<file path="config.mk">
export PLATFORM = ihp-sg13g2
export DESIGN_NAME = quad_decoder
export DESIGN_NICKNAME = d
export VERILOG_FILES = /design/src/rtl/quad_decoder_pkg.sv /design/src/rtl/quad_sync_filter.sv /design/src/rtl/quad_decoder.sv
export SDC_FILE = /design/constraint.sdc
export NUM_CORES = 1
export LEC_CHECK = 0
export BUFFER_PORTS_ARGS = -buffer_cell sg13g2_buf_2
export CORE_MARGIN = 22
export CORE_UTILIZATION = 49
export DETAILED_ROUTE_END_ITERATION = 8
export PLACE_DENSITY_LB_ADDON = 0.2
export SLEW_MARGIN = 10
export SYNTH_ARGS = -nofsm -noshare
export SYNTH_HDL_FRONTEND = slang
export SYNTH_SLANG_ARGS = --single-unit
</file>
<file path="constraint.sdc">
create_clock -name clk -period 3.05 [get_ports clk]
set_clock_uncertainty 0.2 [all_clocks]
set_input_delay 0.1525 -clock clk [delete_from_list [all_inputs] [get_ports clk]]
set_output_delay 0.1525 -clock clk [all_outputs]
set_load 0.1 [all_outputs]
</file>
<file path="src/rtl/quad_decoder_pkg.sv">
// Shared constants and helpers for the quadrature decoder.
// Holds state encoding, default filter length and the step table.
package quad_decoder_pkg;

    localparam int FILTER_LEN_DEF = 3;

    localparam logic ST_INIT = 1'b0;
    localparam logic ST_RUN  = 1'b1;

    typedef struct packed {
        logic up;
        logic bad;
    } move_t;

    // Forward sequence on {A,B}: 00 -> 10 -> 11 -> 01 -> 00
    function automatic logic [1:0] up_next(input logic [1:0] ab);
        logic [1:0] nx;
        unique case (ab)
            2'b00: nx = 2'b10;
            2'b10: nx = 2'b11;
            2'b11: nx = 2'b01;
            2'b01: nx = 2'b00;
        endcase
        return nx;
    endfunction

    function automatic move_t classify(
        input logic [1:0] prev,
        input logic [1:0] cur
    );
        move_t m;
        m.bad = &(prev ^ cur);
        m.up  = (cur == up_next(prev));
        return m;
    endfunction

endpackage

</file>
<file path="src/rtl/quad_sync_filter.sv">
// Two-flop synchronizer followed by a run-length glitch filter.
// valid rises once the filter has seen a settled input after reset.
module quad_sync_filter
    import quad_decoder_pkg::*;
#(
    parameter int FILTER_LEN = FILTER_LEN_DEF
) (
    input  logic clk,
    input  logic rst,
    input  logic d,
    output logic filt,
    output logic valid
);

    localparam logic [3:0] LEN  = 4'(FILTER_LEN);
    localparam logic [4:0] WARM = 5'(FILTER_LEN + 2);

    logic       s1;
    logic       s2;
    logic [3:0] run;
    logic [4:0] age;

    always_ff @(posedge clk or negedge rst) begin
        if (!rst) begin
            s1   <= 1'b0;
            s2   <= 1'b0;
            run  <= '0;
            filt <= 1'b0;
            age  <= '0;
        end else begin
            s1 <= d;
            s2 <= s1;
            if (age != WARM)
                age <= age + 5'd1;
            // the sample seen on the flip edge already counts against the new level
            if (run == LEN) begin
                filt <= ~filt;
                run  <= (s2 == filt) ? 4'd1 : 4'd0;
            end else if (s2 != filt) begin
                run <= run + 4'd1;
            end else begin
                run <= '0;
            end
        end
    end

    assign valid = (age == WARM) && (run == '0);

endmodule

</file>
<file path="src/rtl/quad_decoder.sv">
// Quadrature decoder: filtered A/B into up/down step pulses.
// Double-bit jumps are flagged and counted instead of stepped.
module quad_decoder
    import quad_decoder_pkg::*;
#(
    parameter int FILTER_LEN = FILTER_LEN_DEF
) (
    input  logic       clk,
    input  logic       rst,
    input  logic       a_in,
    input  logic       b_in,
    input  logic       dec_en,
    input  logic       clr_err,
    output logic       enable,
    output logic       upDown,
    output logic       err,
    output logic [3:0] err_cnt
);

    logic       fa;
    logic       fb;
    logic       va;
    logic       vb;
    logic       state;
    logic [1:0] prev;
    logic [1:0] cur;
    logic       moved;
    logic       bad_step;
    move_t      mv;

    quad_sync_filter #(.FILTER_LEN(FILTER_LEN)) u_a (
        .clk   (clk),
        .rst   (rst),
        .d     (a_in),
        .filt  (fa),
        .valid (va)
    );

    quad_sync_filter #(.FILTER_LEN(FILTER_LEN)) u_b (
        .clk   (clk),
        .rst   (rst),
        .d     (b_in),
        .filt  (fb),
        .valid (vb)
    );

    assign cur      = {fa, fb};
    assign mv       = classify(prev, cur);
    assign moved    = (state == ST_RUN) && (cur != prev);
    assign bad_step = moved && mv.bad;

    always_ff @(posedge clk or negedge rst) begin
        if (!rst) begin
            state  <= ST_INIT;
            prev   <= '0;
            enable <= 1'b0;
            upDown <= 1'b1;
            err    <= 1'b0;
        end else begin
            enable <= 1'b0;
            err    <= 1'b0;
            unique case (state)
                ST_INIT: begin
                    if (va && vb) begin
                        prev  <= cur;
                        state <= ST_RUN;
                    end
                end
                ST_RUN: begin
                    if (moved) begin
                        prev <= cur;
                        if (mv.bad) begin
                            err <= 1'b1;
                        end else if (dec_en) begin
                            enable <= 1'b1;
                            upDown <= mv.up;
                        end
                    end
                end
            endcase
        end
    end

    always_ff @(posedge clk or negedge rst) begin
        if (!rst)
            err_cnt <= '0;
        else if (clr_err)
            err_cnt <= '0;
        else if (bad_step && err_cnt != 4'hF)
            err_cnt <= err_cnt + 4'd1;
    end

endmodule

</file>
==> results of run 1 <==
-- sequential cells by signal, indices dropped and copies added, names as in the netlist --
name      cells
u_a.age       5
u_a.filt      1
prev          2
u_a.s1        1
err_cnt       4
u_a.run       4
u_b.age       5
enable        1
state         1
u_b.s2        1
err           1
u_b.run       4
u_b.s1        1
u_a.s2        1
upDown        1
u_b.filt      1
-- placed cells by master (no fill, tap or decap), types with 2 or more instances in the layout --
master / instances
a21oi_1: 5
and3_1: 2
and4_1: 2
buf_1: 5
buf_2: 12
buf_4: 9
dfrbpq_1: 34
dlygate4sd3_1: 6
inv_1: 12
mux2_1: 3
nand2_1: 11
nand3_1: 6
nand4_1: 3
nor2_1: 8
nor3_1: 6
nor4_2: 2
o21ai_1: 2
or2_1: 2
or4_1: 2
xnor2_1: 12
xor2_1: 8
-- critical path, stage by stage --
cell	delay, ns
dlygate4sd3_1	0.35
buf_2	0.11
buf_1	0.18
buf_1	0.18
buf_1	0.19
-- power groups by stage --
stage	Sequential, µW	Combinational [µW]	Clock [µW]
6_report	744	251	214
3_5_place_dp	751	248	0
5_1_grt	752	277	235
4_1_cts	745	254	221
2_1_floorplan	795	154	0
3_3_place_gp	751	244	0
-- area by class of cell --
type,count,area share
Sequential cell,34,0.554
Clock inverter,6,0.0109
Multi-Input combinational cell,80,0.300
Clock buffer,9,0.0434
Inverter,6,0.0109
Timing Repair Buffer,23,0.0808
-- final timing paths --
| kind | start | endpoint | slack [ns] |
|---|---|---|---|
| worst min register to register | u_b.s1 | u_b.s2 | 0.003 |
| min in group asynchronous | rst | u_b.run[1] | 0.31 |
| worst max-delay path | rst | u_a.age[4] | 1.74 |
| worst max register to register | u_b.run[2] | prev[1] | 1.84 |
| max in group clk | u_b.run[2] | prev[1] | 1.84 |
| worst min-delay path | u_b.s1 | u_b.s2 | 0.003 |
-- through the flow --
stage,hold WS [ns],setup slack [ns],area [µm²],utilization
after floorplan,-0.0164,1.91,2610,-
after global placement,-0.0139,1.86,2750,0.528
after detailed placement,-0.0147,1.84,2750,0.528
after CTS,0.00229,1.71,3010,0.578
after global routing,0.00236,1.67,3010,0.578
final,0.00255,1.74,3010,0.578
-- logic make-up after synthesis --
family	count (synthesis)	synth area share
XOR/XNOR	20	0.111
AO/OA/AOI/OAI	9	0.0354
flip-flops	34	0.638
multiplexers	3	0.0208
buffers and inverters	7	0.0160
AND/OR/NAND/NOR	48	0.179
-- layer usage --
layer	vias up	part of all wire
Metal1	510	-
Metal2	369	0.58
Metal3	2	0.42
Metal4	0	0.0030
Metal5	-	0
==> run summary, run 1 <==
synthesized area per cell: 21.6 µm²
ranking of synthesized cells by area: dfrbpq_1, xnor2_1, xor2_1
share of cells above drive strength 1: 0.158
initial DRC count: 17
maximum clock rate: 761 MHz
nets: 160
Metal2 usage: 0.0984
endpoint class of the critical path: asynchronous set/reset pin
Placer Congestion: 0.491
Rel. slew slack: 0.913
Most Used Layer, Global Route: Metal2
max cap viols: 0
core area: 0.00521 mm²
Metal2 wire length: 1940 µm
Final period util: 0.431
clock-pin transition on the worst setup and hold timing paths: 0.04 ns
Yosys warning count: 1
critical path arrival: 1.17 ns
DR vias: 881
die span in x: 117 µm
Post-Layout Cell Count: 158
total placed cells including tap cells: 137
crit start category: primary input
most frequent cell after synthesis: dfrbpq_1
Multi-input gate area: 904 µm²
main flop type after synthesis: dfrbpq_1
DRC: 0
post-synth top area cell: dfrbpq_1
global routing usage on Metal3: 0.0599
initial antenna violation count: 0
Comb power frac: 0.208
RSZ-0062 raised after global routing: false
I/O pin count: 13
vias per inst: 5.58
setup TNS: 0 ns
GR Util All Layers: 0.0384
Worst Reg2Reg Path Length in Cells: 4
Yosys cell types: 24
area share of the largest cell type after synthesis: 0.638
P_leak: 0.154 µW
top cells by count, synth: dfrbpq_1, xnor2_1, nand2_1
Area Growth Syn to Fin: 15.2%
Crit Path Class: in -> async
DR WL Metal4: 10 µm
vias in the first global route: 974
TritonCTS clock tree: built
routed wire length: 3360 µm
hold path depth: 0
sequential area share after synthesis: 0.638
Switch Pwr: 303 µW
min-delay worst type: reg -> reg
clock share of power: 0.177
Final Critical Period: 1.31 ns
first-pass GRT wire length: 5690 µm
drt first pass iters: 3
Gate Count Post-Synth: 121
Pwr Density: 402 mW/mm²
worst slew pin tran: 0.219 ns
Crit Path Max Fanout: 7
Post-Syn Area: 0.00261 mm²
post-CTS setup buffers: 0
CTS resizes: 0
part of the power in registers: 0.615
per-cell routed wire length: 21.2 µm
total CTS buffers: 9
Net Sw Frac: 0.251
Starting Density: 0.502
pin count of the biggest net entering global routing: 9
grt total ovfl: 0
HPWL Detailed: 2460 µm
final setup fails: 0
maximum buffer depth of the clock tree: 2
ANT nets after route: 0
root buf cell: buf_4
H-Tree Depth: 3
worst-skew pair later-pin latency: 0.22 ns
IO Port Bufs: 12
Fillers: 272
hold_buf cts: 6
outcome: complete, no violations
n_diodes: 0
Metal4 Resource Use GR: 0
num rows: 19
total power: 1210 µW
Seq cells post-synth: 34
Chip Height: 117 µm
Max IR drop VDD: 2.67 mV
clock sink count: 34
max-fanout violation count: 0
tap cell instance count: 0
max-slew violations: 0
CP required: 2.90 ns
Metal3 Wirelength: 1410 µm
die area: 0.0137 mm²
sequential cell area: 0.00167 mm²
internal power: 906 µW
syn_nets: 127
final hold violations: 0
Note: power is estimated with default switching activity, not from simulation.
==> run 2, diff against run 1 <==
- ABC_AREA: unset -> 1
- clock period: 3.05 -> 1.3 ns (I/O delays scaled with it)
==> run summary, run 2 <==
final setup fails: 0 (unchanged)
clock sink count: 34 (unchanged)
main flop type after synthesis: dfrbpq_1
CP required: 1.20 ns (-1.70 ns)
min-delay worst type: reg -> reg
final hold violations: 1 (+1)
final core utilization: 0.587 (+0.00891)
DR vias: 1074 (+22%)
P_leak: 0.153 µW (-0.63%)
ANT nets after route: 0 (unchanged)
Largest stage delay, worst path: 0.20 ns (-0.15 ns)
total power: 3090 µW (+160%)
CP Capture Point: err_cnt[2]
synthesized area per cell: 17.2 µm² (-20%)
max cap viols: 0 (unchanged)
clock-pin transition on the worst setup and hold timing paths: 0.04 ns (about the same)
root buf cell: buf_4
pin count of the biggest net entering global routing: 9 (unchanged)
failing checks: negative hold slack
dpl ws: 0.173 ns (-1.67 ns)
crit start category: register
nets: 198 (+24%)
critical path arrival: 1.05 ns (-0.12 ns)
Max IR drop VDD: 4.72 mV (+76%)
initial DRC count: 66 (+49)
H-Tree Depth: 3 (unchanged)
most frequent cell after synthesis: dfrbpq_1
maximum buffer depth of the clock tree: 2 (unchanged)
Post-Syn Area: 0.00269 mm² (+3.1%)
Area Growth Syn to Fin: 15.8%
endpoint class of the critical path: register
CP delay by family, top: simple AND/OR/NAND/NOR gates
vias in the first global route: 1114 (+14%)
Slowest cell on crit path: dfrbpq_1
initial antenna violation count: 0 (unchanged)
die area: 0.0139 mm² (+1.9%)
maximum clock rate: 876 MHz
worst-skew pair later-pin latency: 0.22 ns (about the same)
setup TNS: 0 ns (unchanged)
grt total ovfl: 0 (unchanged)
per-cell routed wire length: 19.0 µm (-11%)
outcome: finished, violations left
worst setup margin: 0.158 ns (-1.58 ns)
Seq cells post-synth: 34 (unchanged)
Crit Path Class: reg -> reg
Setup crit start: prev[0]
die span in x: 118 µm (+0.95%)
I/O pin count: 13 (unchanged)
RR Startpoint: prev[0]
Levels on crit path: 6 (+1)
Final period util: 0.878
Yosys warning count: 1 (unchanged)
worst slew pin tran: 0.237 ns (+0.0180 ns)
tap cell instance count: 0 (unchanged)
Gate Count Post-Synth: 156 (+29%)
routed wire length: 3720 µm (+11%)
max-slew violations: 0 (unchanged)
IO Port Bufs: 12 (unchanged)
crit path buf inv count: 0 (-5)
FF-to-FF End: err_cnt[2]
area share of the largest cell type after synthesis: 0.619 (-0.0189)
Crit Path Max Fanout: 5 (-2)
Chip Height: 118 µm (+0.95%)
total CTS buffers: 9 (unchanged)
max-fanout violation count: 0 (unchanged)
share of cells above drive strength 1: 0.133 (-0.0256)
Placer Congestion: 0.473 (-3.5%)
post-synth top area cell: dfrbpq_1
FF-to-FF setup slack: 0.16 ns (-1.68 ns)
TritonCTS clock tree: built
vias per inst: 5.48 (-1.7%)
most common cell after layout, fill and taps aside: dfrbpq_1
first-pass GRT wire length: 6390 µm (+12%)
HPWL Detailed: 2850 µm (+15%)
top cells by count, synth: dfrbpq_1, nand2_1, inv_1
n_diodes: 0 (unchanged)
CTS resizes: 0 (unchanged)
most frequent cells in the layout: dfrbpq_1, nand2_1, inv_1
Final Critical Period: 1.14 ns
syn_nets: 162 (+28%)
Starting Density: 0.507 (+0.00527)
GR Util All Layers: 0.0423 (+0.00394)
RSZ-0062 raised after global routing: false
Crit path top cell by count: nor2_1
drt first pass iters: 4 (+1)
Pwr Density: 992 mW/mm² (+150%)
DRC: 0 (unchanged)
core area: 0.00531 mm² (+2.0%)
CP Cell Sequence: xnor2_1 > nor3_2 > o21ai_1 > nor2_1 > nor2_1 > nor2_2
sequential area share after synthesis: 0.619 (-0.0189)
Rel. slew slack: 0.906 (-0.00719)
num rows: 19 (unchanged)
ranking of synthesized cells by area: dfrbpq_1, nand2_1, nor2_1
Worst Reg2Reg Path Length in Cells: 6 (+2)
Regs by FF count: u_a.age (5), u_b.age (5)
WHS: -0.000947 ns (-0.00350 ns)
Yosys cell types: 16 (-33%)
[run 2: cell types whose count changed after synthesis, sizes merged, moves of 3 or more]
cell   change
inv       +15
mux2       -3
nand2     +19
nor2      +13
nor2b      +3
nor3       +5
or2        -3
xor2       -6
[run 2: what timing repair did]
action / 4_1_cts / 5_1_grt
endpoints found under the hold margin: 12 / 0
hold buffers: 6 / 0
setup buffers: 0 / 0
[run 2: cell type report]
class	count	area, µm²
flip-flops and latches	34	1670
inverters	21	114
clock buffers	9	131
fillers	283	2190
multi-input cells	101	911
clock inverters	6	32.7
repair buffers	25	258
[run 2: how the worst min path moves through the flow]
| stage | startpoint | to | slack [ns] | cells past startpoint |
|---|---|---|---|---|
| after floorplan | a_in | u_a.s1 | -0.10 | 0 |
| after global placement | b_in | u_b.s1 | -0.04 | 1 |
| after detailed placement | a_in | u_a.s1 | -0.04 | 1 |
| after CTS | u_a.s1 | u_a.s2 | 0.002 | 0 |
| after global routing | u_a.s1 | u_a.s2 | 0.009 | 0 |
| final | u_a.s1 | u_a.s2 | -0.0009 | 0 |
[run 2: logic make-up (layout without fill, tap and decap cells)]
| group | after synthesis | after routing | share of synthesized area |
|---|---|---|---|
| xor+xnor | 12 | 12 | 0.0647 |
| compound gates | 11 | 11 | 0.0371 |
| buf+inv | 21 | 61 | 0.0425 |
| simple gates | 78 | 78 | 0.237 |
| flops | 34 | 34 | 0.619 |
[run 2: metrics by stage]
stage          std cells  cell area [µm²]
3_5_place_dp         175             2850
6_report             196             3120
5_1_grt              196             3120
4_1_cts              196             3120
2_1_floorplan        156             2690
3_3_place_gp         175             2850
[run 2: per-layer routing]
layer,GRT usage,wire length (µm),up-vias
Metal2,0.113,2200,463
Metal3,0.0625,1490,12
Metal1,-,-,599
Metal4,0,33,0
Metal5,0,0,-
[run 2: worst register-to-register path, stage by stage, from the launching register on]
cell and delay (ns):
dfrbpq_1 0.20, xnor2_1 0.16, nor3_2 0.14, o21ai_1 0.15
nor2_1 0.08, nor2_1 0.05, nor2_2 0.04
[run 2: report_power, final]
group	internal (µW)	total [µW]	switching, µW
sequential	1680	1750	73.3
combinational	263	827	564
clock	267	515	248
total	2210	3090	885
